===== src/rtl/c2f_chunk_sched.sv =====
// Read-side scheduler for the CPU->FPGA chunk ring: fetches published chunks from the
// byte-enable RAM and streams them as valid/ready 64-bit words, retiring each chunk with dtAck.
//
// state | meaning
// IDLE  | no chunk being fetched; waits for enable and fetchIdx != wrPtr
// FETCH | issuing qword reads of chunk fetchIdx while the output buffer has room
module c2f_chunk_sched #(
    parameter int INDEX_NBITS  = 3,
    parameter int OFFSET_NBITS = 4
) (
    input  logic                    sysClk,
    input  logic                    sysRst_n,
    input  logic                    enable,
    input  logic [INDEX_NBITS-1:0]  wrPtr,
    output logic [INDEX_NBITS-1:0]  ramIndex,
    output logic [OFFSET_NBITS-1:0] ramOffset,
    input  logic [63:0]             ramData,
    output logic [63:0]             dataOut,
    output logic                    dataValid,
    output logic                    dataLast,
    input  logic                    dataReady,
    output logic                    dtAck,
    output logic [INDEX_NBITS-1:0]  rdIndex,
    output logic                    empty
);

    typedef enum logic {
        ST_IDLE  = 1'b0,
        ST_FETCH = 1'b1
    } state_t;

    state_t                  state_q, state_d;
    logic [INDEX_NBITS-1:0]  fetch_idx_q, fetch_idx_d, fetch_idx_inc;
    logic [OFFSET_NBITS-1:0] offset_q, offset_d;
    logic                    issue;

    logic                    inflight_q;
    logic                    inflight_last_q;

    logic [64:0]             buf_q [0:1];
    logic                    buf_head_q;
    logic [1:0]              buf_cnt_q;
    logic                    buf_nonempty;
    logic [1:0]              occupancy;
    logic [64:0]             buf_head_word;
    logic                    wr_slot;
    logic                    push;
    logic                    pop;
    logic                    accept;

    logic                    dt_ack_q;
    logic [INDEX_NBITS-1:0]  rd_index_q;

    assign fetch_idx_inc = fetch_idx_q + INDEX_NBITS'(1);
    assign buf_nonempty  = (buf_cnt_q != 2'd0);
    assign occupancy     = buf_cnt_q + {1'b0, inflight_q};
    assign buf_head_word = buf_q[buf_head_q];
    assign wr_slot       = buf_head_q ^ buf_cnt_q[0];

    always_comb begin
        state_d     = state_q;
        fetch_idx_d = fetch_idx_q;
        offset_d    = offset_q;
        issue       = 1'b0;
        case (state_q)
            ST_IDLE: begin
                if (enable && (fetch_idx_q != wrPtr)) begin
                    state_d  = ST_FETCH;
                    offset_d = '0;
                end
            end
            ST_FETCH: begin
                if (occupancy < 2'd2) begin
                    issue    = 1'b1;
                    offset_d = offset_q + OFFSET_NBITS'(1);
                    if (&offset_q) begin
                        // wrPtr is only looked at here, at the chunk boundary
                        fetch_idx_d = fetch_idx_inc;
                        if (!(enable && (fetch_idx_inc != wrPtr))) begin
                            state_d = ST_IDLE;
                        end
                    end
                end
            end
            default: state_d = ST_IDLE;
        endcase
    end

    always_ff @(posedge sysClk or negedge sysRst_n) begin
        if (!sysRst_n) begin
            state_q         <= ST_IDLE;
            fetch_idx_q     <= '0;
            offset_q        <= '0;
            inflight_q      <= 1'b0;
            inflight_last_q <= 1'b0;
        end else begin
            state_q         <= state_d;
            fetch_idx_q     <= fetch_idx_d;
            offset_q        <= offset_d;
            inflight_q      <= issue;
            inflight_last_q <= issue && (&offset_q);
        end
    end

    // The word returning from RAM bypasses the buffer when the buffer is empty and the
    // consumer takes it straight away; otherwise it is parked in the free slot.
    assign accept = dataValid && dataReady;
    assign push   = inflight_q && !(!buf_nonempty && dataReady);
    assign pop    = accept && buf_nonempty;

    always_ff @(posedge sysClk or negedge sysRst_n) begin
        if (!sysRst_n) begin
            buf_q[0]   <= '0;
            buf_q[1]   <= '0;
            buf_head_q <= 1'b0;
            buf_cnt_q  <= 2'd0;
        end else begin
            if (push) begin
                buf_q[wr_slot] <= {inflight_last_q, ramData};
            end
            if (pop) begin
                buf_head_q <= ~buf_head_q;
            end
            case ({push, pop})
                2'b10:   buf_cnt_q <= buf_cnt_q + 2'd1;
                2'b01:   buf_cnt_q <= buf_cnt_q - 2'd1;
                default: buf_cnt_q <= buf_cnt_q;
            endcase
        end
    end

    always_comb begin
        dataValid = buf_nonempty || inflight_q;
        dataOut   = '0;
        dataLast  = 1'b0;
        if (buf_nonempty) begin
            dataLast = buf_head_word[64];
            dataOut  = buf_head_word[63:0];
        end else if (inflight_q) begin
            dataLast = inflight_last_q;
            dataOut  = ramData;
        end
    end

    always_ff @(posedge sysClk or negedge sysRst_n) begin
        if (!sysRst_n) begin
            dt_ack_q   <= 1'b0;
            rd_index_q <= '0;
        end else begin
            dt_ack_q <= accept && dataLast;
            if (accept && dataLast) begin
                rd_index_q <= rd_index_q + INDEX_NBITS'(1);
            end
        end
    end

    assign ramIndex  = fetch_idx_q;
    assign ramOffset = offset_q;
    assign dtAck     = dt_ack_q;
    assign rdIndex   = rd_index_q;
    assign empty     = (state_q == ST_IDLE) && !buf_nonempty && !inflight_q
                       && (fetch_idx_q == wrPtr);

endmodule

===== config.mk =====
export PLATFORM = asap7
export DESIGN_NAME = c2f_chunk_sched
export DESIGN_NICKNAME = d
export VERILOG_FILES = /design/src/rtl/c2f_chunk_sched.sv
export SDC_FILE = /design/constraint.sdc
export NUM_CORES = 1
export LEC_CHECK = 0
export BUFFER_PORTS_ARGS = -buffer_cell BUFx3_ASAP7_75t_R
export CORE_MARGIN = 1
export CORE_UTILIZATION = 32
export CORNER = BC
export DETAILED_ROUTE_END_ITERATION = 8
export HOLD_SLACK_MARGIN = 3.0
export PLACE_DENSITY_LB_ADDON = 0.25
export REMOVE_ABC_BUFFERS = 1
export SYNTH_ARGS = -nofsm -noshare
export SYNTH_HDL_FRONTEND = slang
export SYNTH_SLANG_ARGS = --single-unit

===== constraint.sdc =====
# times in ps, capacitances in fF
create_clock -name sysClk -period 170 [get_ports sysClk]
set_input_delay 34 -clock sysClk [delete_from_list [all_inputs] [get_ports sysClk]]
set_output_delay 34 -clock sysClk [all_outputs]
set_load 5 [all_outputs]

===== asap7_excerpts/config.mk =====
# Excerpt of asap7/config.mk
# A value set with ?= is a default, which the design's own settings replace.
export DONT_USE_CELLS          = *x1p*_ASAP7* *xp*_ASAP7*
export DONT_USE_CELLS          += SDF* ICG*
export PLACE_DENSITY ?= 0.60
export MIN_ROUTING_LAYER       ?= M2
export MIN_CLK_ROUTING_LAYER   ?= M4
export MAX_ROUTING_LAYER       ?= M7

===== asap7_excerpts/tech.lef =====
# Excerpt of asap7/lef/asap7_tech_1x_201209.lef
LAYER M2
  TYPE ROUTING ;
  DIRECTION HORIZONTAL ;
  WIDTH 0.018 ;
  PITCH 0.045 0.036 ;
END M2
LAYER M3
  TYPE ROUTING ;
  DIRECTION VERTICAL ;
  PITCH 0.036 ;
  WIDTH 0.018 ;
END M3
LAYER M4
  TYPE ROUTING ;
  DIRECTION HORIZONTAL ;
  PITCH 0.048 ;
  WIDTH 0.024 ;
END M4
LAYER M5
  TYPE ROUTING ;
  DIRECTION VERTICAL ;
  PITCH 0.048 ;
  WIDTH 0.024 ;
END M5
LAYER M6
  TYPE ROUTING ;
  DIRECTION HORIZONTAL ;
  PITCH 0.064 ;
  WIDTH 0.032 ;
END M6
LAYER M7
  TYPE ROUTING ;
  DIRECTION VERTICAL ;
  PITCH 0.064 ;
  WIDTH 0.032 ;
  TYPE ROUTING ;
  DIRECTION VERTICAL ;
END M7
# Excerpt of asap7/lef/asap7sc7p5t_28_R_1x_220121a.lef
SITE asap7sc7p5t
  CLASS CORE ;
  SIZE 0.054 BY 0.270 ;
END asap7sc7p5t

===== asap7_excerpts/setRC.tcl =====
# Excerpt of asap7/setRC.tcl
# kohm/um and fF/um, for estimates until the routed wires are extracted.
set_layer_rc -layer M2 -resistance 4.62311E-02 -capacitance 1.84542E-01
set_layer_rc -layer M3 -resistance 3.63251E-02 -capacitance 1.53955E-01
set_layer_rc -layer M4 -resistance 2.03083E-02 -capacitance 1.89434E-01
set_layer_rc -layer M5 -resistance 1.93005E-02 -capacitance 1.71593E-01
set_layer_rc -layer M6 -resistance 1.18619E-02 -capacitance 1.76146E-01
set_layer_rc -layer M7 -resistance 1.25311E-02 -capacitance 1.47030E-01
set_wire_rc -signal -resistance 3.23151E-02 -capacitance 1.73323E-01
set_wire_rc -clock -resistance 5.13971E-02 -capacitance 1.44549E-01

===== asap7_excerpts/cells.lib =====
/* An excerpt, not the whole library; the values are those that the flow read. It holds, for a
   selection of cell families, the type with the most total area after synthesis of the first run.
   It also covers part of the worst setup path after layout of the first run. Delay tables are given
   for some arcs of that path, cut to the rows and columns near its slews and loads. Of an arc's
   conditions, only those that set its delay on the path are kept. Further tables are examples, with
   their first few index points only. All files have the units and conditions of the first.
   Everything else is left out. */
/* asap7/lib/NLDM/asap7sc7p5t_AO_RVT_FF_nldm_211120.lib.gz */
library (asap7sc7p5t_AO_RVT_FF_nldm_211120) {
  delay_model : table_lookup;
  capacitive_load_unit (1,ff);
  leakage_power_unit : "1pW";
  time_unit : "1ps";
  voltage_unit : "1V";
  input_threshold_pct_fall : 50;
  input_threshold_pct_rise : 50;
  nom_temperature : 0;
  nom_voltage : 0.77;
  output_threshold_pct_fall : 50;
  output_threshold_pct_rise : 50;
  slew_lower_threshold_pct_fall : 10;
  slew_lower_threshold_pct_rise : 10;
  slew_upper_threshold_pct_fall : 90;
  slew_upper_threshold_pct_rise : 90;
  operating_conditions (PVT_0P77V_0C) {
    process : 1;
    temperature : 0;
    voltage : 0.77;
  }
  lu_table_template (delay_template_7x7_x1) {
    variable_1 : input_net_transition;
    variable_2 : total_output_net_capacitance;
  }
  cell (AO21x1_ASAP7_75t_R) {
    area : 0.08748;
    leakage_power () {
      value : 82.0151;
    }
    pin (Y) {
      direction : output;
      function : "(A1 * A2) + (B)";
      timing () {
        related_pin : "A2";
        timing_sense : positive_unate;
        timing_type : combinational;
        cell_fall (delay_template_7x7_x1) {
          index_1 ("5, 10, 20");
          index_2 ("0.72, 1.44");
          values ( \
            "13.5205, 15.6911", \
            "14.8948, 17.0571", \
            "17.4909, 19.6835" \
          );
        }
      }
      timing () {
        related_pin : "B";
        timing_sense : positive_unate;
        timing_type : combinational;
        when : "(!A1 * A2)";
        cell_fall (delay_template_7x7_x1) {
          index_1 ("5, 10, 20");
          index_2 ("0.72, 1.44");
          values ( \
            "14.9859, 17.1689", \
            "16.1007, 18.2854", \
            "18.1893, 20.3957" \
          );
        }
      }
    }
    pin (A1) {
      direction : input;
      capacitance : 0.620008;
    }
    pin (A2) {
      direction : input;
      capacitance : 0.634173;
    }
    pin (B) {
      direction : input;
      capacitance : 0.634463;
    }
  }
}
/* asap7/lib/NLDM/asap7sc7p5t_INVBUF_RVT_FF_nldm_220122.lib.gz */
library (asap7sc7p5t_INVBUF_RVT_FF_nldm_211120) {
  lu_table_template (delay_template_7x7_x1) {
    variable_1 : input_net_transition;
    variable_2 : total_output_net_capacitance;
  }
  cell (BUFx12f_ASAP7_75t_R) {
    area : 0.26244;
    pin (Y) {
      direction : output;
      function : "A";
      timing () {
        related_pin : "A";
        timing_sense : positive_unate;
        timing_type : combinational;
        cell_rise (delay_template_7x7_x1) {
          index_1 ("40, 80, 160");
          index_2 ("11.52, 23.04");
          values ( \
            "21.0962, 24.3763", \
            "25.5927, 28.9187", \
            "31.2327, 34.75" \
          );
        }
      }
    }
    pin (A) {
      direction : input;
      capacitance : 2.60175;
    }
  }
  cell (BUFx3_ASAP7_75t_R) {
    area : 0.08748;
    pin (Y) {
      direction : output;
      function : "A";
      timing () {
        related_pin : "A";
        timing_sense : positive_unate;
        timing_type : combinational;
        cell_fall (delay_template_7x7_x1) {
          index_1 ("5, 10");
          index_2 ("1.44, 2.88, 5.76, 11.52");
          values ( \
            "12.1753, 13.7857, 16.5021, 21.2998", \
            "13.7892, 15.4008, 18.1104, 22.91" \
          );
        }
      }
    }
    pin (A) {
      direction : input;
      capacitance : 0.693513;
    }
  }
  cell (BUFx6f_ASAP7_75t_R) {
    area : 0.1458;
    pin (Y) {
      direction : output;
      function : "A";
      timing () {
        related_pin : "A";
        timing_sense : positive_unate;
        timing_type : combinational;
        cell_rise (delay_template_7x7_x1) {
          index_1 ("20, 40, 80");
          index_2 ("11.52, 23.04, 46.08");
          values ( \
            "19.9247, 25.3504, 35.7968", \
            "23.5191, 28.9429, 39.4394", \
            "28.2278, 33.6601, 44.03" \
          );
        }
      }
    }
    pin (A) {
      direction : input;
      capacitance : 1.33316;
    }
  }
  cell (INVx1_ASAP7_75t_R) {
    area : 0.04374;
    leakage_power () {
      value : 32.6162;
    }
    pin (Y) {
      direction : output;
      function : "!A";
    }
    pin (A) {
      direction : input;
      capacitance : 0.683716;
    }
  }
}
/* asap7/lib/NLDM/asap7sc7p5t_OA_RVT_FF_nldm_211120.lib.gz */
library (asap7sc7p5t_OA_RVT_FF_nldm_211120) {
  cell (OA211x2_ASAP7_75t_R) {
    area : 0.11664;
    leakage_power () {
      value : 109.87;
    }
    pin (Y) {
      direction : output;
      function : "(A1 * B * C) + (A2 * B * C)";
    }
    pin (A1) {
      direction : input;
      capacitance : 0.541166;
    }
    pin (A2) {
      direction : input;
      capacitance : 0.570419;
    }
    pin (B) {
      direction : input;
      capacitance : 0.437017;
    }
    pin (C) {
      direction : input;
      capacitance : 0.447261;
    }
  }
}
/* asap7/lib/NLDM/asap7sc7p5t_SIMPLE_RVT_FF_nldm_211120.lib.gz */
library (asap7sc7p5t_SIMPLE_RVT_FF_nldm_250407) {
  lu_table_template (delay_template_7x7) {
    variable_1 : input_net_transition;
    variable_2 : total_output_net_capacitance;
  }
  cell (NOR2x1_ASAP7_75t_R) {
    area : 0.08748;
    pin (Y) {
      direction : output;
      function : "(!A * !B)";
      timing () {
        related_pin : "A";
        timing_sense : negative_unate;
        timing_type : combinational;
        cell_fall (delay_template_7x7) {
          index_1 ("10, 20");
          index_2 ("0.72, 1.44, 2.88");
          values ( \
            "8.47459, 10.2766, 13.7406", \
            "10.7685, 13.0528, 16.8839" \
          );
        }
      }
    }
    pin (A) {
      direction : input;
      capacitance : 1.08944;
    }
    pin (B) {
      direction : input;
      capacitance : 1.10419;
    }
  }
}
/* asap7/lib/NLDM/asap7sc7p5t_SEQ_RVT_FF_nldm_220123.lib */
library (asap7sc7p5t_SEQ_RVT_FF_nldm_220123) {
  lu_table_template (delay_template_7x7) {
    variable_1 : input_net_transition;
    variable_2 : total_output_net_capacitance;
  }
  power_lut_template (passive_power_template_7x1) {
    variable_1 : input_transition_time;
  }
  cell (DFFASRHQNx1_ASAP7_75t_R) {
    area : 0.37908;
    leakage_power () {
      value : 190.671;
    }
    pin (QN) {
      direction : output;
      function : "IQN";
      timing () {
        related_pin : "CLK";
        timing_sense : non_unate;
        timing_type : rising_edge;
        cell_rise (delay_template_7x7) {
          index_1 ("10, 20, 40");
          index_2 ("1.44, 2.88, 5.76");
          values ( \
            "42.001, 47.8334, 57.5094", \
            "44.7092, 50.5411, 60.2201", \
            "48.6359, 54.4694, 64.1477" \
          );
        }
      }
    }
    pin (CLK) {
      direction : input;
      capacitance : 0.503152;
      internal_power () {
        when : "(!D * !RESETN * !SETN * !QN)";
        rise_power (passive_power_template_7x1) {
          index_1 ("5, 10, 20");
          values ( \
            "0.3345, 0.32966, 0.324972" \
          );
        }
      }
    }
    pin (D) {
      direction : input;
      capacitance : 0.623429;
    }
    pin (RESETN) {
      direction : input;
      capacitance : 0.802909;
    }
    pin (SETN) {
      direction : input;
      capacitance : 1.16446;
    }
    ff (IQN,IQNN) {
      clear : "!SETN";
      clocked_on : "CLK";
      next_state : "!D";
      preset : "!RESETN";
    }
  }
}

== The excerpt's cells in the synthesized netlist of the first run ==
{| class="wikitable"
|+ Cells by type
! cell !! number !! area (um^2)
|-
| DFFASRHQNx1 || 147 || 55.725
|-
| AO21x1 || 184 || 16.096
|-
| OA211x2 || 69 || 8.048
|-
| INVx1 || 144 || 6.299
|-
| NOR2x1 || 70 || 6.124
|-
| BUFx6f || 25 || 3.645
|-
| BUFx3 || 5 || 0.437
|-
| types not in the excerpt (26) || 339 || 40.882
|-
| total || 983 || 137.256
|}

== Cell delays on the worst setup path of the routed design of the first run ==
Extracted parasitics: loads include the wires, and delays are computed at the effective capacitance, not at the whole load.

* Path type: register to output
* Launch clock arrival: 62.3 ps

{| class="wikitable"
|+ Arc by arc
! cell !! timing arc !! edge in and out !! input wire delay (ps) !! input transition (ps) !! fanout !! load (fF) !! cell delay (ps) !! arrival at the output (ps)
|-
| DFFASRHQNx1 || CLK->QN || rise->rise || 0.0 || 11.9 || 2 || 2.90 || 48.3 || 110.6
|-
| BUFx6f || A->Y || rise->rise || 0.3 || 27.8 || 12 || 19.60 || 20.5 || 131.4
|-
| BUFx12f || A->Y || rise->rise || 11.6 || 43.2 || 14 || 13.77 || 21.4 || 164.3
|-
| NOR2x1 || A->Y || rise->fall || 2.5 || 15.1 || 1 || 0.67 || 9.5 || 176.3
|-
| AO21x1 || B->Y || fall->fall || 0.0 || 9.6 || 1 || 1.03 || 16.9 || 193.3
|-
| AO21x1 || A2->Y || fall->fall || 0.1 || 8.8 || 1 || 0.76 || 14.7 || 208.1
|-
| BUFx3 || A->Y || fall->fall || 0.1 || 7.3 || 1 || 5.23 || 16.5 || 224.6
|}

* Arrival time: 225.1 ps
* Data required time: 136.0 ps
* Path slack: -89.1 ps

==> impl_results.md, run 1 <==
- RSZ-0062 raised after global routing: true
- Placeable Area: 424 sq um
- Wl on M2: roughly 1600 um
- Final setup margin: -89.1 ps
- Slew HR: 0.762
- DR WL M3: roughly 1900 um
- DR DRC count: 0
- FMAX: slightly below 4 GHz
- Number of global-route vias before repair: 10,140
- Gate Count Post-Synth: 983
- Max VDD drop: 19.5 mV
- Worst endpoint required time: roughly 140 ps
- Pin count of the biggest net entering global routing: 39
- Die Ht: 22.7 um
- Most frequent cells after synthesis: AO21x1 (184), DFFASRHQNx1 (147), INVx1 (144)
- Post-synth top area cell: DFFASRHQNx1
- Final count of pins violating max slew: 0
- PD cells: 68,000 nW/um^2
- CP Capture Type: output port
- Post-synthesis register bit count: 147
- First-pass GRT wire length: 5700 um
- PortBufs: roughly 150
- Total global routing track utilization: 0.0893
- DP HPWL: 2420 um
- Failing checks: negative setup slack
- Rows: 76
- Die width: ~23 um
- Total Power: between 10 and 15 mW
- Combinational Power Share: 0.683
- Final instance area: 186 sq um
- Unique cell type count in the Yosys netlist: 33
- Final setup violation count: 218
- Initial core utilization: 0.323
- DR WL M4: 297 um
- Sequential share of power: 0.210
- Share of cells above drive strength 1: 0.476
- Hold Fails Final Rpt: 0
- Mapped Area: approximately 140 sq um
- Part of the power in the clock network: 0.107
- Kind of critical path: flop to output port
- Top-count cell post-synth: AO21x1
- Worst path arrival time: ~230 ps
- CTS Buffer Depth: 2
- Hold Crit Class: input pin to flop
- Iter 0 DRT Violations: 161
- Crit-path max FO: 14
- Fin crit share: 1.52
- Status: complete, but fails checks
- Switching portion of total power: 0.410
- Clk sink count: around 150
- Worst Skew: between 3 and 4 ps
- Highest Signal Layer: M5
- H-tree depth: 4
- Gpl congestion: roughly 0.54
- Layout Cells excl Fill: between 1,500 and 2,000
- DIE AREA: 516 sq um
- Sequential-to-total area share from yosys stat: 0.406
- Total gr overflow: 0
- Placed cell count: 1,423
- Post-Syn Area per Cell: 0.140 sq um
- Final ANT Viol Nets: 0
- Routed wire length: approximately 3900 um
- Clock latency on the worst-skew pair: 63 ps
- Fillers: 2,196
- Max Cap Violations: 0
- Dpl cell area: approximately 160 sq um
- Top cells by area, synth: DFFASRHQNx1 (41%), AO21x1 (12%), AO211x2 (11%)
- Lkg Pwr: 101 nW
- Via count: around 11,000
- Syn. warnings: 1
- Final min period: roughly 260 ps
- NumNets Final: 1,540
- Fin Setup TNS: -11,355 ps
- Vias per std cell: slightly below 7
- Net Sw Power: 5.20 mW
- Root Buffer: BUFx4
- Area grow syn2layout: 35.8%
- # IOs: 149
- Worst slew pin tran: 76.1 ps
- Worst-path clk slew: approximately 12 ps
- Ant diodes: 0
- TritonRoute pass-1 iters: 3
- Ys flop type: DFFASRHQNx1
- Cell Int Power: 7.48 mW
- TritonCTS clock tree: built
- Area share of the largest cell type after synthesis: 0.406
- R2R Setup Slk: -56 ps
- Startpoint types: flop
- CTS Buf Count: 17
- WL/cell: roughly 2.4 um
- Asr flop ratio synth: 1.00
-- final cells by class --
class / instances / area, sq um / share of cell area
tap: 152 / 4.43 / 0.0238
multi-input combinational: 591 / 66.7 / 0.358
sequential: 147 / 55.7 / 0.299
tie: 147 / 6.43 / 0.0345
clock buffer: 26 / 4.96 / 0.0266
clock inverter: 6 / 0.467 / 0.00250
inverter: 146 / 6.58 / 0.0353
timing repair buffer: 419 / 41.1 / 0.220
-- through the flow --
stage          hold slack, ps  worst slack, ps  utilization
3_5_place_dp             40.1            -22.9        0.383
5_1_grt                  3.08            -99.8        0.439
4_1_cts                  3.09            -90.0        0.433
2_1_floorplan            17.1             -833            -
6_report                 6.94            -89.1        0.439
3_3_place_gp             39.9            -23.2        0.383
-- cell usage in the layout (no fill, tap or decap), types with 3 or more instances in the layout --
cell type | synthesis | layout
NAND2x1 | 9 | 5
BUFx4 | 0 | 4
AO21x1 | 184 | 184
OR4x1 | 4 | 4
XNOR2x2 | 9 | 9
NOR2x2 | 0 | 3
XOR2x2 | 3 | 3
AOI21x1 | 5 | 5
NAND2x2 | 0 | 5
OAI21x1 | 3 | 3
BUFx6f | 25 | 57
BUFx3 | 5 | 216
INVx1 | 144 | 138
BUFx10 | 0 | 18
BUFx8 | 0 | 6
BUFx12f | 0 | 14
AO211x2 | 65 | 65
NOR2x1 | 70 | 67
BUFx2 | 68 | 123
AND2x2 | 5 | 4
DFFASRHQNx1 | 147 | 147
AO21x2 | 12 | 12
OA21x2 | 68 | 68
OR3x1 | 5 | 5
OA211x2 | 69 | 69
BUFx4f | 1 | 5
INVx3 | 1 | 9
TIEHIx1 | 1 | 147
INVx2 | 1 | 3
AND3x1 | 68 | 66
-- power by group through the flow --
stage | combinational, mW | clock (mW) | sequential (mW)
floorplan | 4.27 | 0 | 2.81
global placement | 7.64 | 0 | 2.69
detailed placement | 7.67 | 0 | 2.69
CTS | 8.49 | 1.37 | 2.66
global route | 8.99 | 1.42 | 2.70
finish | 8.66 | 1.36 | 2.67
-- cells by family after synthesis --
| family | count (synthesis) | share of synthesized area |
|---|---|---|
| simple gates | 167 | 0.107 |
| other cells | 1 | 0.000319 |
| xor+xnor | 12 | 0.0140 |
| compound gates | 411 | 0.359 |
| flops | 147 | 0.406 |
| buf+inv | 245 | 0.114 |
-- metal layers --
layer,GRT usage,up-vias
M7,0,-
M6,0,0
M5,0.0195,0
M4,0.0222,90
M3,0.179,575
M2,0.216,6397
M1,-,4181
-- state kept, by name, indices dropped and copies added, names as in the netlist --
| signal | cells |
|---|---|
| buf_q | 130 |
| dtAck | 1 |
| ramIndex | 3 |
| buf_cnt_q | 2 |
| state_q | 1 |
| inflight_last_q | 1 |
| rdIndex | 3 |
| inflight_q | 1 |
| buf_head_q | 1 |
| ramOffset | 4 |
-- worst paths after layout --
check,endpoint,startpoint,depth (start not counted)
max,dataOut[13],buf_head_q,6
max reg2reg,buf_q[35],buf_head_q,9
min reg2reg,buf_q[129],buf_q[129],1
max in group asynchronous,buf_q[46],sysRst_n,4
min in group asynchronous,buf_q[99],sysRst_n,4
min,buf_q[24],ramData[24],4
-- worst max-delay path, stage by stage, from the launching register on --
cell         delay [ps]
DFFASRHQNx1          48
BUFx6f               21
BUFx12f              21
NOR2x1                9
AO21x1               17
AO21x1               15
BUFx3                16
-- timing repair --
item,in CTS,in global routing
resized for setup,95,16
hold buffers,118,3
hold endpoints to repair,131,3
pin swaps,16,23
setup buffers,29,13
gates cloned,16,2
endpoints found under the setup margin,219,220
(Power assumes the default switching activity.)
==> run 2: changes to the inputs <==
--- a/config.mk
+++ b/config.mk
@@ -11,7 +11,7 @@
 export CORNER = BC
 export DETAILED_ROUTE_END_ITERATION = 8
 export HOLD_SLACK_MARGIN = 3.0
-export PLACE_DENSITY_LB_ADDON = 0.25
+export PLACE_DENSITY_LB_ADDON = 0.2
 export REMOVE_ABC_BUFFERS = 1
 export SYNTH_ARGS = -nofsm -noshare
 export SYNTH_HDL_FRONTEND = slang
==> impl_results.md, run 2 (synthesis gave the netlist of run 1 again) <==
- Final setup violation count: 221 (was 218)
- Hold Fails Final Rpt: 0 (unchanged)
- Area grow syn2layout: 37.9% (was 35.8%)
- Vias per std cell: 6.75 (was 6.88)
- Via count: 11,078 (was 11,243)
- PortBufs: 148 (unchanged)
- RSZ-0062 raised after global routing: true (unchanged)
- Worst-path clk slew: 12 ps (about the same)
- Kind of critical path: flop to output port (unchanged)
- Hold Crit Class: input pin to flop (unchanged)
- Largest register FFs: 130 (unchanged)
- Combinational Power Share: 0.697 (was 0.683)
- Status: complete, but fails checks (unchanged)
- CTS Buffer Depth: 2 (unchanged)
- CTS Buf Count: 17 (unchanged)
- Iter 0 DRT Violations: 205 (was 161)
- FMAX: 3.86 GHz (about the same)
- Crit-path max FO: 27 (was 14)
- DIE AREA: 516 sq um (unchanged)
- WL/cell: 2.33 um (was 2.36 um)
- Final ANT Viol Nets: 0 (unchanged)
- Failing checks: negative setup slack (unchanged)
- Slew HR: 0.729 (was 0.762)
- Worst endpoint required time: 136 ps (about the same)
- PD cells: 67,600 nW/um^2 (was 68,000 nW/um^2)
- Placeable Area: 424 sq um (unchanged)
- Switching portion of total power: 0.408 (was 0.410)
- # IOs: 149 (unchanged)
- Lkg Pwr: 106 nW (was 101 nW)
- Worst path arrival time: 225 ps (about the same)
- Layout Cells excl Fill: 1,641 (was 1,634)
- Net Sw Power: 5.22 mW (was 5.20 mW)
- Most flops, register: buf_q (unchanged)
- Root Buffer: BUFx4 (unchanged)
- NumNets Final: 1,547 (was 1,540)
- Routed wire length: 3820 um (was 3860 um)
- Ant diodes: 0 (unchanged)
- TritonCTS clock tree: built (unchanged)
- Max VDD drop: 16.5 mV (was 19.5 mV)
- Cell Int Power: 7.57 mW (was 7.48 mW)
- Fin crit share: 1.52 (about the same)
- Final min period: 259 ps (about the same)
- Final count of pins violating max slew: 0 (unchanged)
- First-pass GRT wire length: 5670 um (was 5700 um)
- Clk sink count: 147 (unchanged)
- Fin Setup TNS: -9913 ps (was -11,355 ps)
- Worst Skew: 3.02 ps (was 3.12 ps)
- Worst slew pin tran: 86.7 ps (was 76.1 ps)
- Initial core utilization: 0.323 (unchanged)
- Share of cells above drive strength 1: 0.476 (about the same)
- Placed cell count: 1,421 (was 1,423)
- Pin count of the biggest net entering global routing: 34 (was 39)
- DR DRC count: 0 (unchanged)
- R2R Setup Slk: -39 ps (was -56 ps)
- Most frequent cells in the layout: BUFx3 (212), AO21x1 (184), DFFASRHQNx1 (147), TIEHIx1 (147), INVx1 (137) (was BUFx3 (216), AO21x1 (184), DFFASRHQNx1 (147), TIEHIx1 (147), INVx1 (138))
- Die width: 22.7 um (unchanged)
- Final setup margin: -89.1 ps (about the same)
- Commonest non-fill, non-tap cell in the layout: BUFx3 (unchanged)
- Max Cap Violations: 0 (unchanged)
- Sequential share of power: 0.207 (was 0.210)
- Total gr overflow: 0 (unchanged)
- Die Ht: 22.7 um (unchanged)
- DP HPWL: 2450 um (was 2420 um)
- TritonRoute pass-1 iters: 4 (was 3)
- CP Capture Type: output port (unchanged)
- Total global routing track utilization: 0.0878 (was 0.0893)
- Rows: 76 (unchanged)
- Clock latency on the worst-skew pair: 63 ps (about the same)
- Number of global-route vias before repair: 10,181 (was 10,140)
- Gpl congestion: 0.545 (was 0.541)
- H-tree depth: 4 (unchanged)
- Startpoint types: flop (unchanged)
- Part of the power in the clock network: 0.096 (was 0.107)
## run 2: cell types whose count changed in the layout (fill, tap and decap cells not counted), sizes merged
cell   delta
BUF       +6
INV       +2
NAND2     -1
## run 2: worst max-delay path: stages, from the launching register on
cell	delay, ps
DFFASRHQNx1	48
BUFx3	20
NAND2x2	13
BUFx12f	17
AO21x1	26
BUFx3	17
## run 2: final timing paths
path / from / endpoint / cells past startpoint
min in group asynchronous: sysRst_n / buf_q[55] / 4
max in group asynchronous: sysRst_n / buf_q[40] / 4
min reg2reg: buf_q[129] / buf_q[129] / 1
max reg2reg: buf_cnt_q[1] / buf_q[13] / 8
max: buf_cnt_q[0] / dataOut[14] / 5
min: ramData[56] / buf_q[56] / 4
## run 2: power by group through the flow
stage	Sequential [mW]	Clock (mW)	Combinational (mW)
after detailed placement	2.69	0	7.65
after global placement	2.69	0	7.62
after floorplan	2.81	0	4.27
after CTS	2.66	1.24	8.39
final	2.65	1.23	8.91
after global routing	2.69	1.29	9.26
## run 2: final cells by class
| class | count | area (sq um) |
|---|---|---|
| Clock inverter | 8 | 0.627 |
| Clock buffer | 24 | 4.18 |
| Tap cell | 152 | 4.43 |
| Multi-Input combinational cell | 590 | 66.4 |
| Sequential cell | 147 | 55.7 |
| Inverter | 146 | 6.60 |
| Tie cell | 147 | 6.43 |
| Timing Repair Buffer | 427 | 44.9 |
| Fill cell | 2210 | 235 |
## run 2: layer usage
layer / vias to the layer above / GRT usage / routed length [um]
M7: - / 0 / 0
M6: 0 / 0 / 0
M5: 0 / 0.0188 / 88
M4: 91 / 0.0233 / 283
M3: 556 / 0.177 / 1870
M2: 6237 / 0.210 / 1580
M1: 4194 / - / -
## run 2: what timing repair did
action | CTS | global route
cloned | 11 | 11
setup endpoints to repair | 222 | 223
hold endpoints to repair | 115 | 15
gates resized for setup | 85 | 68
pin swaps | 31 | 30
setup buffers | 21 | 30
hold buffers | 107 | 15
## run 2: per-stage QoR
step	power (mW)	hold slack (ps)	setup slack, ps	utilization	cell area (sq um)
after floorplan	7.07	17.1	-833	-	134
after global placement	10.3	40.5	-25.3	0.382	162
after detailed placement	10.3	41.0	-25.1	0.382	162
after CTS	12.3	3.06	-88.5	0.428	182
after global routing	13.2	3.05	-99.1	0.446	189
final	12.8	6.98	-89.1	0.446	189
==> run 3: changes to the inputs <==
--- a/config.mk
+++ b/config.mk
@@ -9,6 +9,7 @@
 export CORE_MARGIN = 1
 export CORE_UTILIZATION = 32
 export CORNER = BC
+export CTS_CLUSTER_SIZE = 16
 export DETAILED_ROUTE_END_ITERATION = 8
 export HOLD_SLACK_MARGIN = 3.0
 export PLACE_DENSITY_LB_ADDON = 0.2
==> constraint.sdc (replaced) <==
# times in ps, capacitances in fF
create_clock -name sysClk -period 230 [get_ports sysClk]
set_input_delay 46 -clock sysClk [delete_from_list [all_inputs] [get_ports sysClk]]
set_output_delay 46 -clock sysClk [all_outputs]
set_load 5 [all_outputs]
==> impl_results.md, run 3 (synthesis gave the netlist of run 1 again) <==
- TritonCTS clock tree: built (unchanged)
- Number of global-route vias before repair: 9,570 (was 10,181)
- Area grow syn2layout: 28.3% (was 37.9%)
- Crit path to: dataOut[34] (was dataOut[14])
- Worst R2R Path Depth: 4 (was 8)
- Fillers: 2,158 (was 2,210)
- Reg-to-Reg End: buf_q[42] (was buf_q[13])
- Initial core utilization: 0.323 (unchanged)
- CP Capture Type: output port (unchanged)
- CTS Buffer Depth: 2 (unchanged)
- DP HPWL: 2240 um (was 2450 um)
- First-pass GRT wire length: 5420 um (was 5670 um)
- Failing checks: negative setup slack (unchanged)
- Total gr overflow: 0 (unchanged)
- Worst path cell trace: BUFx6f, NAND2x2, BUFx6f, AO21x1, BUFx3 (was BUFx3, NAND2x2, BUFx12f, AO21x1, BUFx3)
- Total global routing track utilization: 0.0849 (was 0.0878)
- Worst Setup SP: buf_cnt_q[1] (was buf_cnt_q[0])
- Placeable Area: 424 sq um (unchanged)
- Crit-path max FO: 28 (was 27)
- Lkg Pwr: 91.9 nW (was 106 nW)
- Worst path top cell family by delay: buffers and inverters (unchanged)
- Kind of critical path: flop to output port (unchanged)
- PD cells: 50,800 nW/um^2 (was 67,600 nW/um^2)
- RSZ-0062 raised after global routing: true (unchanged)
- Worst endpoint required time: 184 ps (was 136 ps)
- Die Ht: 22.7 um (unchanged)
- Routed wire length: 3780 um (was 3820 um)
- Critical-path top delay cell: DFFASRHQNx1 (unchanged)
- Pin count of the biggest net entering global routing: 66 (was 34)
- Vias per std cell: 7.10 (was 6.75)
- Grt peak-use layer: M2 (unchanged)
- CP Buf/Inv Count: 3 (unchanged)
- DIE AREA: 516 sq um (unchanged)
- NumNets Final: 1,417 (was 1,547)
- CTS Buf Count: 17 (unchanged)
- Largest register FFs: 130 (unchanged)
- Rows: 76 (unchanged)
- Ant diodes: 0 (unchanged)
- CP Depth: 5 (unchanged)
- Startpoint types: flop (unchanged)
- Post-Place Setup Slack: 13.0 ps (was -25.1 ps)
- TritonRoute pass-1 iters: 4 (unchanged)
- RR Startpoint: inflight_q (was buf_cnt_q[1])
- # IOs: 149 (unchanged)
- Via count: 10,714 (was 11,078)
- Max incr delay on CP: 48 ps (about the same)
- Worst slew pin tran: 209 ps (was 86.7 ps)
- Max Cap Violations: 0 (unchanged)
- Slew HR: 0.346 (was 0.729)
- Worst Skew: 4.35 ps (was 3.02 ps)
- Layout Cells excl Fill: 1,510 (was 1,641)
- Hold Fails Final Rpt: 0 (unchanged)
- Total Power: 8.94 mW (was 12.8 mW)
- Status: complete, but fails checks (unchanged)
- Worst path arrival time: 224 ps (was 225 ps)
- Max VDD drop: 11.9 mV (was 16.5 mV)
- Gpl congestion: 0.527 (was 0.545)
- Final count of pins violating max slew: 0 (unchanged)
- Final setup margin: -40.0 ps (was -89.1 ps)
- Iter 0 DRT Violations: 315 (was 205)
- FMAX: around 3.7 GHz
- PortBufs: 148 (unchanged)
- Final min period: between 200 and 300 ps
- Die width: 22.7 um (unchanged)
- Most frequent cells in the layout: AO21x1 (184), BUFx3 (169), DFFASRHQNx1 (147), TIEHIx1 (147), INVx1 (143) (was BUFx3 (212), AO21x1 (184), DFFASRHQNx1 (147), TIEHIx1 (147), INVx1 (137))
- Worst path most repeated cell: BUFx6f (was BUFx3)
- M3 usage: 0.165 (was 0.177)
- Worst-path clk slew: 14 ps (was 12 ps)
- H-tree depth: 4 (unchanged)
- R2R Setup Slk: -12 ps (was -39 ps)
- Hold Crit Class: input pin to flop (unchanged)
- Final setup violation count: 90 (was 221)
- DR DRC count: 0 (unchanged)
- Clk sink count: 147 (unchanged)
- Commonest non-fill, non-tap cell in the layout: AO21x1 (was BUFx3)
- Clock latency on the worst-skew pair: 64 ps (was 63 ps)
- Placed cell count: 1,375 (was 1,421)
- Root Buffer: BUFx4 (unchanged)
- Final ANT Viol Nets: 0 (unchanged)
- Global-route M2 utilization: 0.209 (was 0.210)
- WL/cell: 2.50 um (was 2.33 um)
- Most flops, register: buf_q (unchanged)
- Share of cells above drive strength 1: 0.430 (was 0.476)
- M4 GRT Util: 0.0244 (was 0.0233)
- Fin crit share: 1.17
[run 3: per-stage QoR]
step           hold WS, ps   util  setup TNS [ps]  instance area [sq um]
2_1_floorplan         29.1      -         -113332                    134
3_3_place_gp          40.1  0.372               0                    158
3_5_place_dp          40.2  0.372               0                    158
4_1_cts               3.03  0.405           -2497                    172
5_1_grt               3.66  0.415           -3506                    176
6_report              7.89  0.415           -2495                    176
[run 3: what timing repair did]
action	in CTS	in global routing
pin swaps	6	20
gates cloned	7	12
resized for setup	43	46
hold endpoints to repair	79	6
endpoints found under the setup margin	67	165
setup buffers	11	9
hold buffers	62	6
[run 3: area by class of cell]
class                           count  area (sq um)  share of cell area
Multi-Input combinational cell    590          67.0               0.380
Sequential cell                   147          55.7               0.316
Timing Repair Buffer              297          30.3               0.172
Inverter                          146          6.47              0.0368
Tie cell                          147          6.43              0.0365
Tap cell                          152          4.43              0.0252
Clock buffer                       20          4.07              0.0231
Clock inverter                     11          1.71             0.00969
[run 3: metal layers]
metal	part of all wire	wire [um]
M7	0	0
M6	0	0
M5	0.020	75
M4	0.090	340
M3	0.47	1790
M2	0.42	1580
[run 3: worst min-delay path by stage]
stage	to	start	cells past startpoint	slack, ps
floorplan	buf_cnt_q[0]	sysRst_n	0	29
global placement	buf_q[129]	buf_q[129]	1	40
detailed placement	buf_q[129]	buf_q[129]	1	40
CTS	buf_q[2]	ramData[2]	3	3
global route	buf_q[45]	ramData[45]	3	4
finish	buf_q[45]	ramData[45]	3	8
[run 3: worst reg2reg max path, stage by stage, from the launching register on]
cell         delay (ps)
DFFASRHQNx1          50
BUFx6f               26
BUFx6f               26
AO211x2             111
OA21x2               16
[run 3: power breakdown]
part / internal [mW] / leakage (nW) / switching, mW
registers: 1.70 / 17.4 / 0.292
clock network: 0.533 / 4.73 / 0.442
logic: 2.89 / 69.8 / 3.08
total: 5.13 / 91.9 / 3.81
